==> src/rtl/alu_sequencer.sv <==
// Command sequencer for the shared register-file/ALU datapath.
// Buffers load/ALU commands in a FIFO and issues each one over one (load) or two (ALU) cycles.
module alu_sequencer #(
  parameter int unsigned DEPTH = 4
) (
  input  logic                     clk,
  input  logic                     rstN,
  input  logic                     cmdValid,
  output logic                     cmdReady,
  input  logic                     cmdKind,
  input  logic [3:0]               cmdOp,
  input  logic [4:0]               cmdRd,
  input  logic [4:0]               cmdRs1,
  input  logic [4:0]               cmdRs2,
  input  logic [4:0]               cmdShamt,
  input  logic                     cmdWb,
  input  logic [31:0]              cmdData,
  output logic                     wrEnable,
  output logic [4:0]               wrReg,
  output logic [4:0]               rdReg1,
  output logic [4:0]               rdReg2,
  output logic [3:0]               opCode,
  output logic [4:0]               shiftAmt,
  output logic                     selCh,
  output logic [31:0]              selData,
  input  logic [31:0]              aluResult,
  output logic                     doneValid,
  output logic [4:0]               doneRd,
  output logic [31:0]              doneResult,
  output logic                     errPulse,
  output logic [$clog2(DEPTH):0]   fifoCount
);
  localparam int unsigned AW = (DEPTH > 1) ? $clog2(DEPTH) : 1;
  localparam int unsigned CW = $clog2(DEPTH) + 1;

  typedef struct packed {
    logic        kind;
    logic [3:0]  op;
    logic [4:0]  rd;
    logic [4:0]  rs1;
    logic [4:0]  rs2;
    logic [4:0]  shamt;
    logic        wb;
    logic [31:0] data;
  } cmd_t;

  typedef enum logic [1:0] {S_IDLE, S_ISSUE, S_WRITE} state_t;

  cmd_t          r_mem [DEPTH];
  logic [AW-1:0] r_wr_ptr, r_rd_ptr;
  logic [CW-1:0] r_count;
  logic          r_ready;
  state_t        r_state;
  cmd_t          r_cur;

  logic          r_wr_en, r_sel_ch, r_done_v, r_err;
  logic [4:0]    r_wr_reg, r_rd1, r_rd2, r_sh, r_done_rd;
  logic [3:0]    r_op;
  logic [31:0]   r_sel_data, r_done_res;

  logic          w_push, w_pop, w_dispatch;
  logic [CW-1:0] w_count_nxt;
  cmd_t          w_cmd_in, w_head, w_cur_nxt;
  state_t        w_state_nxt;
  logic          w_wr_en, w_sel_ch, w_done_v, w_err;
  logic [4:0]    w_wr_reg, w_rd1, w_rd2, w_sh, w_done_rd;
  logic [3:0]    w_op;
  logic [31:0]   w_sel_data, w_done_res;

  assign w_cmd_in = '{kind: cmdKind, op: cmdOp, rd: cmdRd, rs1: cmdRs1, rs2: cmdRs2,
                      shamt: cmdShamt, wb: cmdWb, data: cmdData};
  assign w_push      = cmdValid && r_ready;
  assign w_head      = r_mem[r_rd_ptr];
  assign w_count_nxt = r_count + CW'(w_push) - CW'(w_pop);

  // FIFO storage carries no reset; validity is tracked by the count
  always_ff @(posedge clk) begin
    if (w_push) r_mem[r_wr_ptr] <= w_cmd_in;
  end

  always_ff @(posedge clk or negedge rstN) begin
    if (!rstN) begin
      r_wr_ptr <= '0;
      r_rd_ptr <= '0;
      r_count  <= '0;
      r_ready  <= 1'b1;
    end else begin
      if (w_push) r_wr_ptr <= r_wr_ptr + AW'(1);
      if (w_pop)  r_rd_ptr <= r_rd_ptr + AW'(1);
      r_count <= w_count_nxt;
      r_ready <= (w_count_nxt != CW'(DEPTH));
    end
  end

  // Next state and next registered outputs; IDLE and WRITE both dispatch the FIFO head
  always_comb begin
    w_state_nxt = r_state;
    w_cur_nxt   = r_cur;
    w_pop       = 1'b0;
    w_dispatch  = 1'b0;
    w_wr_en     = 1'b0;
    w_wr_reg    = '0;
    w_rd1       = '0;
    w_rd2       = '0;
    w_op        = '0;
    w_sh        = '0;
    w_sel_ch    = 1'b0;
    w_sel_data  = '0;
    w_done_v    = 1'b0;
    w_done_rd   = '0;
    w_done_res  = '0;
    w_err       = 1'b0;
    case (r_state)
      S_IDLE: w_dispatch = 1'b1;
      S_ISSUE: begin
        w_state_nxt = S_WRITE;
        w_wr_en     = r_cur.wb;
        w_sel_ch    = 1'b1;
        w_wr_reg    = r_cur.rd;
        w_rd1       = r_cur.rs1;
        w_rd2       = r_cur.rs2;
        w_op        = r_cur.op;
        w_sh        = r_cur.shamt;
      end
      S_WRITE: begin
        w_state_nxt = S_IDLE;
        w_done_v    = 1'b1;
        w_done_rd   = r_cur.rd;
        w_done_res  = r_cur.kind ? r_cur.data : aluResult;
        w_dispatch  = 1'b1;
      end
      default: w_state_nxt = S_IDLE;
    endcase
    if (w_dispatch && (r_count != '0)) begin
      w_pop     = 1'b1;
      w_cur_nxt = w_head;
      if (w_head.kind) begin
        w_state_nxt = S_WRITE;
        w_wr_en     = 1'b1;
        w_wr_reg    = w_head.rd;
        w_sel_data  = w_head.data;
      end else if (w_head.op <= 4'd8) begin
        w_state_nxt = S_ISSUE;
        w_wr_reg    = w_head.rd;
        w_rd1       = w_head.rs1;
        w_rd2       = w_head.rs2;
        w_op        = w_head.op;
        w_sh        = w_head.shamt;
      end else begin
        w_state_nxt = S_IDLE;
        w_err       = 1'b1;
      end
    end
  end

  always_ff @(posedge clk or negedge rstN) begin
    if (!rstN) begin
      r_state    <= S_IDLE;
      r_cur      <= '0;
      r_wr_en    <= 1'b0;
      r_wr_reg   <= '0;
      r_rd1      <= '0;
      r_rd2      <= '0;
      r_op       <= '0;
      r_sh       <= '0;
      r_sel_ch   <= 1'b0;
      r_sel_data <= '0;
      r_done_v   <= 1'b0;
      r_done_rd  <= '0;
      r_done_res <= '0;
      r_err      <= 1'b0;
    end else begin
      r_state    <= w_state_nxt;
      r_cur      <= w_cur_nxt;
      r_wr_en    <= w_wr_en;
      r_wr_reg   <= w_wr_reg;
      r_rd1      <= w_rd1;
      r_rd2      <= w_rd2;
      r_op       <= w_op;
      r_sh       <= w_sh;
      r_sel_ch   <= w_sel_ch;
      r_sel_data <= w_sel_data;
      r_done_v   <= w_done_v;
      r_done_rd  <= w_done_rd;
      r_done_res <= w_done_res;
      r_err      <= w_err;
    end
  end

  assign cmdReady   = r_ready;
  assign fifoCount  = r_count;
  assign wrEnable   = r_wr_en;
  assign wrReg      = r_wr_reg;
  assign rdReg1     = r_rd1;
  assign rdReg2     = r_rd2;
  assign opCode     = r_op;
  assign shiftAmt   = r_sh;
  assign selCh      = r_sel_ch;
  assign selData    = r_sel_data;
  assign doneValid  = r_done_v;
  assign doneRd     = r_done_rd;
  assign doneResult = r_done_res;
  assign errPulse   = r_err;
endmodule

==> config.mk <==
export PLATFORM = ihp-sg13g2
export DESIGN_NAME = alu_sequencer
export DESIGN_NICKNAME = d
export VERILOG_FILES = /design/src/rtl/alu_sequencer.sv
export SDC_FILE = /design/constraint.sdc
export NUM_CORES = 1
export LEC_CHECK = 0
export BUFFER_PORTS_ARGS = -buffer_cell sg13g2_buf_1
export CAP_MARGIN = 20
export CORE_ASPECT_RATIO = 1.2
export CORE_MARGIN = 30
export CORE_UTILIZATION = 36
export DETAILED_ROUTE_END_ITERATION = 10
export SLEW_MARGIN = 25
export SYNTH_ARGS = -nofsm -noshare
export SYNTH_HDL_FRONTEND = slang
export SYNTH_SLANG_ARGS = --single-unit
==> constraint.sdc <==
create_clock -name clk -period 1.4 [get_ports clk]
set_input_delay 0.42 -clock clk [delete_from_list [all_inputs] [get_ports clk]]
set_output_delay 0.42 -clock clk [all_outputs]
set_load 0.02 [all_outputs]
==> results of run 1 <==
-- metal layers --
metal | up-vias | wire, um | GRT usage (%)
Metal5 | - | 0 | 0
Metal4 | 0 | 343 | 0
Metal3 | 49 | 27600 | 10.7
Metal2 | 4250 | 28400 | 13.6
Metal1 | 5130 | - | -
-- synthesized netlist by cell type, types with 11 or more instances --
cell	count
sg13g2_a21oi_1	33
sg13g2_buf_1	21
sg13g2_buf_2	26
sg13g2_buf_4	13
sg13g2_buf_8	13
sg13g2_dfrbpq_1	397
sg13g2_inv_1	12
sg13g2_mux2_1	284
sg13g2_mux4_1	58
sg13g2_nand2_1	112
sg13g2_nor2_1	11
sg13g2_nor2b_1	34
sg13g2_o21ai_1	28
-- worst paths after layout --
check                                        end  slack, ns  cells past startpoint
min reg2reg                   wrReg[1]$_DFF_PN0_       0.28                      2
max reg2reg                r_cur[22]$_DFFE_PN0P_       0.09                      4
min in group asynchronous    opCode[3]$_DFF_PN0_       0.45                      1
max in group asynchronous  r_cur[38]$_DFFE_PN0P_       0.44                      3
min                           wrReg[1]$_DFF_PN0_       0.28                      2
max                        r_cur[22]$_DFFE_PN0P_       0.09                      4
-- placed cells by master (no fill, tap or decap) --
| master | count |
|---|---|
| sg13g2_a21oi_1 | 33 |
| sg13g2_and3_1 | 2 |
| sg13g2_nand2b_1 | 3 |
| sg13g2_buf_1 | 259 |
| sg13g2_or3_1 | 4 |
| sg13g2_inv_1 | 12 |
| sg13g2_and2_1 | 4 |
| sg13g2_xor2_1 | 2 |
| sg13g2_nand2_1 | 112 |
| sg13g2_nor2b_1 | 34 |
| sg13g2_nand3_1 | 2 |
| sg13g2_tiehi | 232 |
| sg13g2_mux2_1 | 284 |
| sg13g2_nor2_2 | 2 |
| sg13g2_mux4_1 | 58 |
| sg13g2_buf_2 | 41 |
| sg13g2_a21o_1 | 5 |
| sg13g2_xnor2_1 | 4 |
| sg13g2_buf_4 | 14 |
| sg13g2_nor3_2 | 2 |
| sg13g2_nor2_1 | 11 |
| sg13g2_dfrbpq_1 | 397 |
| sg13g2_nor3_1 | 6 |
| sg13g2_o21ai_1 | 28 |
| sg13g2_buf_16 | 71 |
| sg13g2_buf_8 | 33 |
-- cells by family after synthesis --
logic type,synth area share (%)
DFF,64.9
muxes,24.6
and+or+nand+nor,4.90
buffers and inverters,3.32
AOI/OAI and AO/OA,2.06
xor gates and xnor gates,0.290
other,0.0242
-- power groups by stage --
stage	combinational (mW)	clock [mW]	sequential, mW
2_1_floorplan	9.07	0	24.1
3_3_place_gp	12.5	0	24.3
3_5_place_dp	12.7	0	24.4
4_1_cts	12.8	10.2	24.3
5_1_grt	13.7	10.6	24.6
6_report	12.6	10.1	24.2
-- worst register-to-register path: stages, from the launching register on --
cell and delay (ns):
sg13g2_dfrbpq_1 0.21, sg13g2_buf_1 0.24, sg13g2_buf_2 0.28, sg13g2_mux4_1 0.33, sg13g2_mux2_1 0.13
-- sequential cells by signal, indices dropped and copies added, names as in the netlist --
signal / flops
wrReg: 5
fifoCount: 3
opCode: 4
r_rd_ptr: 2
wrEnable: 1
errPulse: 1
doneRd: 5
cmdReady: 1
r_mem: 232
rdReg2: 5
r_cur: 58
shiftAmt: 5
doneResult: 32
selCh: 1
r_wr_ptr: 2
selData: 32
doneValid: 1
r_state: 2
rdReg1: 5
-- per-stage QoR --
step	setup TNS, ns	utilization, %	worst slack [ns]
2_1_floorplan	0	-	0.0784
3_3_place_gp	-13.76	41.4	-0.104
3_5_place_dp	-14.31	41.4	-0.122
4_1_cts	0	45.0	0.00263
5_1_grt	0	45.1	0.00205
6_report	0	45.1	0.0942
-- what timing repair did --
| item | in CTS | in global routing |
|---|---|---|
| hold buffers | 0 | 0 |
| setup endpoints to repair | 0 | 17 |
| gates resized for setup | 0 | 5 |
| setup buffers | 0 | 2 |
-- cell type report --
type / count / area [um2] / area share [%]
Clock buffer: 66 / 2970 / 7.99
Inverter: 12 / 65.3 / 0.176
Multi-Input combinational cell: 596 / 9530 / 25.6
Sequential cell: 397 / 19400 / 52.3
Tie cell: 232 / 1680 / 4.53
Timing Repair Buffer: 352 / 3480 / 9.36
==> impl_results.rst, run 1 <==
.. list-table::
   :header-rows: 1

   * - Metric
     - Value
   * - Outcome
     - finished clean
   * - Routability Congestion
     - 0.549
   * - Count of port buffers added during placement
     - 193
   * - Fraction of power spent switching nets
     - 21.8%
   * - Internal power summed over all cells
     - 36.7 mW
   * - Router iterations before antenna repair
     - 4
   * - Number of antenna repair diodes
     - 0
   * - Ordered list of cells on the worst path
     - buf_1 -> buf_2 -> mux4_1 -> mux2_1
   * - Root buf cell
     - sg13g2_buf_16
   * - Detailed router's first-iteration violation count
     - 326
   * - Unrepaired setup endpoints after global routing
     - no
   * - Synthesis-to-finish area growth
     - 24.0%
   * - Total routing usage reported by global routing
     - 6.01%
   * - Starting utilization of the core area
     - 36.3%
   * - Area of the core
     - 0.0825 mm2
   * - Final design instance area without fill
     - 0.0372 mm2
   * - Half-perimeter wire length after placement
     - 44.0 mm
   * - Critical Path Start Type
     - flop
   * - Number of antenna violations at the first check in global routing
     - 0
   * - Endpoints failing hold
     - 0
   * - Worst setup startpoint
     - r_rd_ptr[0]$_DFFE_PN0P_
   * - Top post-synthesis cells by area
     - sg13g2_dfrbpq_1 (65%), sg13g2_mux2_1 (17%), sg13g2_mux4_1 (7.4%)
   * - Share of power burned in combinational logic
     - 26.9%
   * - Remaining global-route overflow
     - 0
   * - Clock tree from TritonCTS
     - done
   * - Syn Std Cell Area
     - 0.0300 mm2
   * - Num Clock Sinks
     - 397
   * - Total power after layout
     - 46.9 mW
   * - Fin crit share
     - 93.3%
   * - Minimum period implied by the final worst setup slack
     - 1.31 ns
   * - Worst min-delay path class
     - reg2reg
   * - Max-slew violation count
     - 0
   * - Critical Path Max Stage Delay
     - 0.33 ns
   * - Net Sw Power
     - 10.2 mW
   * - Maximum buffer depth of the clock tree
     - 3
   * - Remaining antenna violation count
     - 0
   * - Htree depth
     - 3
   * - Post-DR vias/cell
     - 5.70
   * - Setup crit end kind
     - flop
   * - Arrival @ worst endpoint
     - 1.47 ns
   * - Filler cell count
     - 4558
   * - First-pass GRT wire length
     - 83.3 mm
   * - Yosys warning total
     - 1
   * - Startpoint of the worst-slack reg-to-reg timing path
     - r_rd_ptr[0]$_DFFE_PN0P_
   * - Crit path buffers/inverters
     - 2
   * - Vias in the first global route
     - 10900
   * - Dominant register cell in the synthesized netlist
     - sg13g2_dfrbpq_1
   * - Yosys reg bits
     - 397
   * - Total CTS buffers
     - 59
   * - Final count of negative-setup-slack endpoints
     - 0
   * - Via count
     - 9429
   * - Top-level I/O count
     - 194
   * - Worst hold margin
     - 0.281 ns
   * - Proportion of layout cells with a drive suffix above 1
     - 9.85%
   * - Share of total power in sequential cells
     - 51.6%
   * - Static leakage power
     - 3130 nW
   * - Die Width
     - 323 um
   * - Worst max-slew margin expressed relative to the limit
     - 87.8%
   * - Total routed wirelength
     - 56.4 mm
   * - Residual DRC
     - 0
   * - IR Drop Worst-Case VDD
     - 17.8 mV
   * - Critical path start-end classification
     - reg2reg
   * - Worst-Skew Late Latency
     - 0.29 ns
   * - Cells after Synth
     - 1080
   * - CTS clk-pin slew, worst paths
     - 0.02 ns
   * - Routed length per placed instance
     - 34.1 um
   * - Die ar.
     - 0.122 mm2
   * - Syn avg cell area
     - 27.8 um2
   * - Achievable frequency
     - 0.766 GHz
   * - Number of instances in the placed design
     - 1587
   * - Count of non-filler cells in the finished layout
     - 1655
   * - Crit path max-delay family
     - buffers and inverters
   * - Power share of the clock group
     - 21.6%
   * - Placement Rows
     - 83
   * - Power density over the cells
     - 1260 mW/mm2
   * - Tapcell count
     - 0
   * - Portion of the post-synthesis area used by sequential elements
     - 64.9%
   * - Layout net count
     - 1743
   * - Transition at the pin with the smallest max-transition slack
     - 0.307 ns
   * - Number of max-fanout violations in the final report
     - 0
   * - Highest fanout seen on the critical path
     - 7
   * - Maximum number of pins on one net before global-route repair
     - 9
   * - Die height
     - 376 um
   * - Hold path start
     - r_cur[49]$_DFFE_PN0P_
   * - Worst path slowest cell
     - sg13g2_mux4_1
   * - Count of max-cap constraint violations
     - 0
   * - Post-place instance area
     - 0.0342 mm2
   * - Synth area leader
     - sg13g2_dfrbpq_1
   * - Clock skew
     - 0.00657 ns
   * - Endpoint required time on the critical path
     - 1.57 ns
   * - Count of cell types in the netlist
     - 26
   * - Top-area cell type share of the netlist area
     - 64.9%
No activity file was read; power rests on OpenSTA's default activity.
==> run 2, diff against run 1 <==
- CORE_ASPECT_RATIO: 1.2 -> not set
==> run 2 against run 1 <==
Compared with the run above: register-to-register slack improved by 0.03 ns; first-iteration DRC count is 6.1% higher; largest power group unchanged; sequential power is essentially flat; final cell count increased by 0.30%; highest routed layer is now Metal5; critical endpoint is now r_mem[3][36]$_DFFE_PP_.
==> impl_results.rst, run 2 (same netlist as run 1, synthesis figures left out) <==
.. list-table::
   :header-rows: 1

   * - Metric
     - Value
   * - First-pass GRT wire length
     - 82.6 mm (-0.83%)
   * - Num Clock Sinks
     - 397 (unchanged)
   * - Final count of negative-setup-slack endpoints
     - 0 (unchanged)
   * - Number of antenna violations at the first check in global routing
     - 0 (unchanged)
   * - Die ar.
     - 0.122 mm2 (-0.12%)
   * - Worst max-slew margin expressed relative to the limit
     - 85.1% (-2.7 points)
   * - Register-to-register setup slack
     - 0.12 ns (+0.03 ns)
   * - Layout net count
     - 1748 (+0.29%)
   * - Endpoint required time on the critical path
     - 1.56 ns (about the same)
   * - Vias in the first global route
     - 10600 (-2.5%)
   * - Area of the core
     - 0.0827 mm2 (+0.25%)
   * - Power density over the cells
     - 1260 mW/mm2 (about the same)
   * - Residual DRC
     - 0 (unchanged)
   * - Htree depth
     - 3 (unchanged)
   * - Number of antenna repair diodes
     - 0 (unchanged)
   * - Maximum buffer depth of the clock tree
     - 3 (unchanged)
   * - Arrival @ worst endpoint
     - 1.45 ns (-0.02 ns)
   * - Worst hold margin
     - 0.284 ns (+0.00269 ns)
   * - Fin crit share
     - 92.1% (-1.2 points)
   * - Via count
     - 9612 (+1.9%)
   * - Number of cells on the worst hold path
     - 2 (unchanged)
   * - Endpoints failing hold
     - 0 (unchanged)
   * - Router iterations before antenna repair
     - 4 (unchanged)
   * - Worst hold endpoint
     - rdReg1[4]$_DFF_PN0_
   * - Minimum period implied by the final worst setup slack
     - 1.29 ns (-0.0164 ns)
   * - Die height
     - 349 um (-7.3%)
   * - Count of port buffers added during placement
     - 193 (unchanged)
   * - Number of hold buffers added after cts
     - 0 (unchanged)
   * - Most frequent standard cell in the layout excluding fill and tap cells
     - sg13g2_dfrbpq_1
   * - Total power after layout
     - 47.1 mW (+0.44%)
   * - Final setup TNS
     - 0 ns (unchanged)
   * - Setup crit end kind
     - flop
   * - Total routed wirelength
     - 56.5 mm (+0.34%)
   * - Remaining antenna violation count
     - 0 (unchanged)
   * - Highest fanout seen on the critical path
     - 8 (+1)
   * - Transition at the pin with the smallest max-transition slack
     - 0.374 ns (+0.0671 ns)
   * - Startpoint of the worst-slack reg-to-reg timing path
     - r_rd_ptr[0]$_DFFE_PN0P_
   * - Area taken by multi-input logic gates
     - 0.00954 mm2 (about the same)
   * - Starting utilization of the core area
     - 36.2% (-0.092 points)
   * - Hold path start
     - r_cur[47]$_DFFE_PN0P_
   * - Root buf cell
     - sg13g2_buf_16
   * - Clock tree from TritonCTS
     - done
   * - Top-level I/O count
     - 194 (unchanged)
   * - CTS clk-pin slew, worst paths
     - 0.02 ns (about the same)
   * - Utilization of the core after routing
     - 45.1% (+0.048 points)
   * - Remaining global-route overflow
     - 0 (unchanged)
   * - Max reg flops
     - 232 (unchanged)
   * - Half-perimeter wire length after placement
     - 44.2 mm (+0.53%)
   * - Most frequent cells in the layout
     - sg13g2_dfrbpq_1 (396), sg13g2_mux2_1 (284), sg13g2_buf_1 (253)
   * - Clock skew
     - 0.00706 ns (+0.000493 ns)
   * - Critical path start-end classification
     - in2reg
   * - Biggest register
     - r_mem
   * - Static leakage power
     - 3140 nW (+0.21%)
   * - Placement Rows
     - 76 (-8.4%)
   * - Maximum number of pins on one net before global-route repair
     - 9 (unchanged)
   * - Number of max-fanout violations in the final report
     - 0 (unchanged)
   * - Count of max-cap constraint violations
     - 0 (unchanged)
   * - Routed length per placed instance
     - 34.1 um (about the same)
   * - Register area
     - 0.0195 mm2 (about the same)
   * - Post-DR vias/cell
     - 5.79 (+1.6%)
   * - Proportion of layout cells with a drive suffix above 1
     - 10.6% (+0.75 points)
   * - Critical Path Start Type
     - input pin
   * - Outcome
     - finished clean
   * - Synthesis-to-finish area growth
     - 24.5%
   * - Total routing usage reported by global routing
     - 5.97% (-0.040 points)
   * - Logic depth of the worst register-to-register path
     - 6 (+2)
   * - Achievable frequency
     - 0.776 GHz (+1.3%)
   * - Routability Congestion
     - 0.531 (-3.3%)
   * - Max-slew violation count
     - 0 (unchanged)
   * - IR Drop Worst-Case VDD
     - 30.8 mV (+73%)
   * - Worst min-delay path class
     - reg2reg
   * - Regs by FF count
     - r_mem: 232 flops, r_cur: 58 flops
   * - Filler cell count
     - 4574 (+0.35%)
   * - Worst-Skew Late Latency
     - 0.28 ns (about the same)
   * - Die Width
     - 349 um (+7.8%)
   * - Tapcell count
     - 0 (unchanged)
   * - Worst Slack Setup Final
     - 0.111 ns (+0.0164 ns)
   * - Detailed router's first-iteration violation count
     - 346 (+6.1%)
   * - Dpl ws
     - -0.413 ns (-0.291 ns)
   * - Terminus of the critical flop-to-flop path
     - shiftAmt[0]$_DFF_PN0_
   * - Total CTS buffers
     - 59 (unchanged)
   * - Unrepaired setup endpoints after global routing
     - no
[run 2: layout make-up]
type                       instances  area share (%)
tie                              232            4.51
timing repair buffer             357            9.67
clock buffer                      66            7.96
sequential                       397            52.1
multi-input combinational        596            25.6
inverter                          12           0.175
[run 2: where the power goes]
group          internal (mW)  switching, mW  total (mW)
clock network           6.79           3.33        10.1
registers               22.6           1.62        24.2
logic                   7.45           5.37        12.8
total                   36.8           10.3        47.1
[run 2: per-stage QoR]
| step | std cells | area, um2 |
|---|---|---|
| after floorplan | 1311 | 31700 |
| after global placement | 1591 | 34300 |
| after detailed placement | 1594 | 34300 |
| after CTS | 1660 | 37300 |
| after global routing | 1660 | 37300 |
| final | 1660 | 37300 |
[run 2: worst max-delay path, cell delays in order]
cell and delay (ns):
sg13g2_buf_1 0.05, sg13g2_nor2b_1 0.12, sg13g2_buf_2 0.12, sg13g2_nand2_1 0.10
sg13g2_nor2_1 0.20, sg13g2_buf_4 0.20, sg13g2_buf_16 0.09, sg13g2_mux2_1 0.15
[run 2: routing by layer]
layer	vias to the layer above	GRT usage, %	routed length (um)
Metal2	4428	14.7	31100
Metal3	58	9.68	25000
Metal4	2	0	492
Metal5	-	0	9
Metal1	5124	-	-
[run 2: worst max-delay path by stage]
stage                                  from                     end  slack [ns]  cells after the start
floorplan                          cmdValid  r_mem[3][37]$_DFFE_PP_        0.08                      8
global placement                   cmdValid  r_mem[2][27]$_DFFE_PP_       -0.13                      9
detailed placement                 cmdValid   r_mem[1][6]$_DFFE_PP_       -0.41                      9
CTS                      cmdReady$_DFF_PN1_  r_mem[1][51]$_DFFE_PP_       0.001                      8
global route        r_rd_ptr[0]$_DFFE_PN0P_   selData[26]$_DFF_PN0_       0.002                      8
finish                             cmdValid  r_mem[3][36]$_DFFE_PP_        0.11                      8
[run 2: timing repair]
action	4_1_cts	5_1_grt
gates resized for setup	1	5
endpoints found under the setup margin	8	21
setup buffers	0	0
==> run 3, diff against run 2 <==
--- a/config.mk
+++ b/config.mk
@@ -12,2 +12,3 @@
 export DETAILED_ROUTE_END_ITERATION = 10
+export SETUP_SLACK_MARGIN = 0.5
 export SLEW_MARGIN = 25
==> constraint.sdc (replaced) <==
create_clock -name clk -period 1.4 [get_ports clk]
set_input_delay 0.14 -clock clk [delete_from_list [all_inputs] [get_ports clk]]
set_output_delay 0.14 -clock clk [all_outputs]
set_load 0.02 [all_outputs]
==> run 3 against run 2 <==
Compared with the run above: count of clock-buffer cells in the layout did not move; combinational power rose by 28%; register-to-register slack improved by 0.05 ns; critical path type is now reg2reg; largest cell class unchanged.
==> impl_results.rst, run 3 (same netlist as run 1, synthesis figures left out) <==
.. list-table::
   :header-rows: 1

   * - Metric
     - Value
   * - Total CTS buffers
     - 59 (unchanged)
   * - Post-place instance area
     - 0.0337 mm2 (-1.8%)
   * - Count of port buffers added during placement
     - 193 (unchanged)
   * - Total routed wirelength
     - 60.7 mm (+7.3%)
   * - Area taken by multi-input logic gates
     - 0.00969 mm2 (+1.6%)
   * - Power density over the cells
     - 1260 mW/mm2 (-0.51%)
   * - Critical Path Max Stage Delay
     - 0.27 ns (+0.07 ns)
   * - Net Sw Power
     - 11.0 mW (+6.6%)
   * - Vias in the first global route
     - 11100 (+4.4%)
   * - Total routing usage reported by global routing
     - 6.40% (+0.43 points)
   * - Static leakage power
     - 3020 nW (-3.7%)
   * - First-pass GRT wire length
     - 88.2 mm (+6.8%)
   * - Die Width
     - 349 um (unchanged)
   * - Synthesis-to-finish area growth
     - 34.9%
   * - Regs by FF count
     - r_mem: 232 flops, r_cur: 58 flops
   * - Internal power summed over all cells
     - 39.8 mW (+8.2%)
   * - Ordered list of cells on the worst path
     - buf_2 -> mux4_1 -> nor3_2 -> buf_2 -> nor3_2 -> buf_8 -> o21ai_1
   * - Residual DRC
     - 0 (unchanged)
   * - Minimum period implied by the final worst setup slack
     - 1.23 ns (-0.0547 ns)
   * - Critical Path Start Type
     - flop
   * - Utilization of the core after routing
     - 48.9% (+3.8 points)
   * - Clock tree from TritonCTS
     - done
   * - Worst path slowest cell
     - sg13g2_mux4_1
   * - Worst min-delay path class
     - in2reg
   * - Transition at the pin with the smallest max-transition slack
     - 0.242 ns (-0.132 ns)
   * - Remaining global-route overflow
     - 0 (unchanged)
   * - Amount of wire on Metal4 after detailed routing
     - 644 um (+31%)
   * - Die ar.
     - 0.122 mm2 (unchanged)
   * - Count of non-filler cells in the finished layout
     - 1761 (+6.1%)
   * - Max reg flops
     - 232 (unchanged)
   * - Worst max-slew margin expressed relative to the limit
     - 90.4% (+5.3 points)
   * - Number of antenna repair diodes
     - 0 (unchanged)
   * - Metal3 wire len
     - 26.5 mm (+5.9%)
   * - Number of antenna violations at the first check in global routing
     - 1 (+1)
   * - Detailed router's first-iteration violation count
     - 354 (+2.3%)
   * - Count of max-cap constraint violations
     - 0 (unchanged)
   * - Most frequent standard cell in the layout excluding fill and tap cells
     - sg13g2_dfrbpq_1
   * - Final design instance area without fill
     - 0.0405 mm2 (+8.4%)
   * - Number of instances in the placed design
     - 1576 (-1.1%)
   * - Share of power burned in combinational logic
     - 32.3% (+5.1 points)
   * - Starting utilization of the core area
     - 36.2% (unchanged)
   * - Routed length per placed instance
     - 34.5 um (+1.2%)
   * - Num Clock Sinks
     - 397 (unchanged)
   * - Router iterations before antenna repair
     - 4 (unchanged)
   * - Critical path start-end classification
     - reg2reg
   * - Power share of the clock group
     - 20.0% (-1.5 points)
   * - CTS clk-pin slew, worst paths
     - 0.02 ns (about the same)
   * - Fin crit share
     - 88.2% (-3.9 points)
   * - Root buf cell
     - sg13g2_buf_16
   * - Crit path buffers/inverters
     - 3 (-1)
   * - Arrival @ worst endpoint
     - 1.38 ns (-0.07 ns)
   * - Final count of negative-setup-slack endpoints
     - 0 (unchanged)
   * - Dpl ws
     - -0.0243 ns (+0.388 ns)
   * - Layout net count
     - 1849 (+5.8%)
   * - Highest fanout seen on the critical path
     - 7 (-1)
   * - Biggest register
     - r_mem
   * - Max-slew violation count
     - 0 (unchanged)
   * - Wire length on Metal2
     - 33.5 mm (+8.0%)
   * - Unrepaired setup endpoints after global routing
     - yes
   * - Outcome
     - finished clean
   * - Area of the core
     - 0.0827 mm2 (unchanged)
   * - Worst Slack Setup Final
     - 0.165 ns (+0.0547 ns)
   * - Achievable frequency
     - 0.810 GHz (+4.4%)
   * - Remaining antenna violation count
     - 0 (unchanged)
   * - Number of max-fanout violations in the final report
     - 0 (unchanged)
   * - Register area
     - 0.0195 mm2 (about the same)
   * - Crit path max-delay family
     - buffers and inverters
   * - Die height
     - 349 um (unchanged)
   * - Routability Congestion
     - 0.537 (+1.0%)
   * - Fraction of power spent switching nets
     - 21.7% (-0.25 points)
   * - Share of total power in sequential cells
     - 47.7% (-3.6 points)
   * - Most frequent cells in the layout
     - sg13g2_dfrbpq_1 (391), sg13g2_mux2_1 (284), sg13g2_buf_1 (272)
   * - IR Drop Worst-Case VDD
     - 29.4 mV (-4.6%)
   * - Endpoint required time on the critical path
     - 1.54 ns (-0.02 ns)
   * - Worst-Skew Late Latency
     - 0.29 ns (about the same)
   * - Top-level I/O count
     - 194 (unchanged)
   * - Highest Signal Layer
     - Metal5
   * - Maximum number of pins on one net before global-route repair
     - 9 (unchanged)
   * - Proportion of layout cells with a drive suffix above 1
     - 15.7% (+5.1 points)
   * - Maximum buffer depth of the clock tree
     - 3 (unchanged)
   * - Filler cell count
     - 4369 (-4.5%)
   * - Tapcell count
     - 0 (unchanged)
   * - Htree depth
     - 3 (unchanged)
   * - Post-DR vias/cell
     - 5.60 (-3.3%)
   * - Placement Rows
     - 76 (unchanged)
   * - Setup crit end kind
     - flop
   * - Via count
     - 9862 (+2.6%)
   * - Clock skew
     - 0.00731 ns (+0.000245 ns)
   * - Endpoints failing hold
     - 0 (unchanged)
   * - Half-perimeter wire length after placement
     - 45.1 mm (+2.1%)
run 3: cell count changes in the layout (fill, tap and decap cells not counted), moves of 9 or more:
cell and change:
sg13g2_buf_16 +48, sg13g2_nor2b_2 +15, sg13g2_nor2b_1 -15, sg13g2_dlygate4sd3_1 +27, sg13g2_buf_8 +9, sg13g2_buf_1 +19
sg13g2_nand2_2 +16, sg13g2_nand2_1 -16
run 3: stage by stage:
| step | hold slack [ns] | TNS, ns | total power [mW] |
|---|---|---|---|
| after floorplan | 0.237 | 0 | 33.8 |
| after global placement | 0.270 | 0 | 36.4 |
| after detailed placement | 0.276 | -0.261 | 36.7 |
| after CTS | 0.000591 | 0 | 49.6 |
| after global routing | 0.00102 | 0 | 52.9 |
| final | 0.0524 | 0 | 50.8 |
run 3: tightest hold or removal path, cell delays in order:
cell and delay [ns]:
sg13g2_buf_1 0.05, sg13g2_nand2_1 0.04, sg13g2_a21oi_1 0.06
run 3: worst paths after layout:
| kind | to | from | cells after the start | slack [ns] |
|---|---|---|---|---|
| worst max-delay path | wrReg[4]$_DFF_PN0_ | r_rd_ptr[0]$_DFFE_PN0P_ | 7 | 0.17 |
| worst min-delay path | doneResult[12]$_DFF_PN0_ | aluResult[12] | 3 | 0.05 |
| worst max register to register | wrReg[4]$_DFF_PN0_ | r_rd_ptr[0]$_DFFE_PN0P_ | 7 | 0.17 |
| worst min register to register | wrReg[0]$_DFF_PN0_ | r_cur[48]$_DFFE_PN0P_ | 2 | 0.28 |
| max in group asynchronous | rdReg1[2]$_DFF_PN0_ | rstN | 4 | 0.72 |
| min in group asynchronous | r_rd_ptr[0]$_DFFE_PN0P_ | rstN | 2 | 0.24 |
run 3: power by group through the flow:
stage	Sequential [mW]	Clock (mW)	Combinational, mW
finish	24.3	10.2	16.4
global route	24.7	10.7	17.6
CTS	24.3	10.3	15.0
detailed placement	24.4	0	12.3
global placement	24.3	0	12.1
floorplan	24.1	0	9.75
run 3: final cells by class:
class,count,area share [%]
clock buffers,66,7.35
multi-input cells,596,24.0
repair buffers,458,16.3
flip-flops and latches,397,48.1
tie cells,232,4.16
inverters,12,0.170
run 3: repair_timing:
item                                   in CTS  in global routing
setup buffers                              64                 28
endpoints found under the hold margin      25                  2
hold buffers                               25                  2
resized for setup                         169                106
setup endpoints to repair                 390                395
pin swaps                                  20                 20
run 3: metal layers:
layer,track usage [%],vias to the layer above
Metal1,-,5344
Metal4,0,2
Metal3,10.3,90
Metal5,0,-
Metal2,15.9,4426
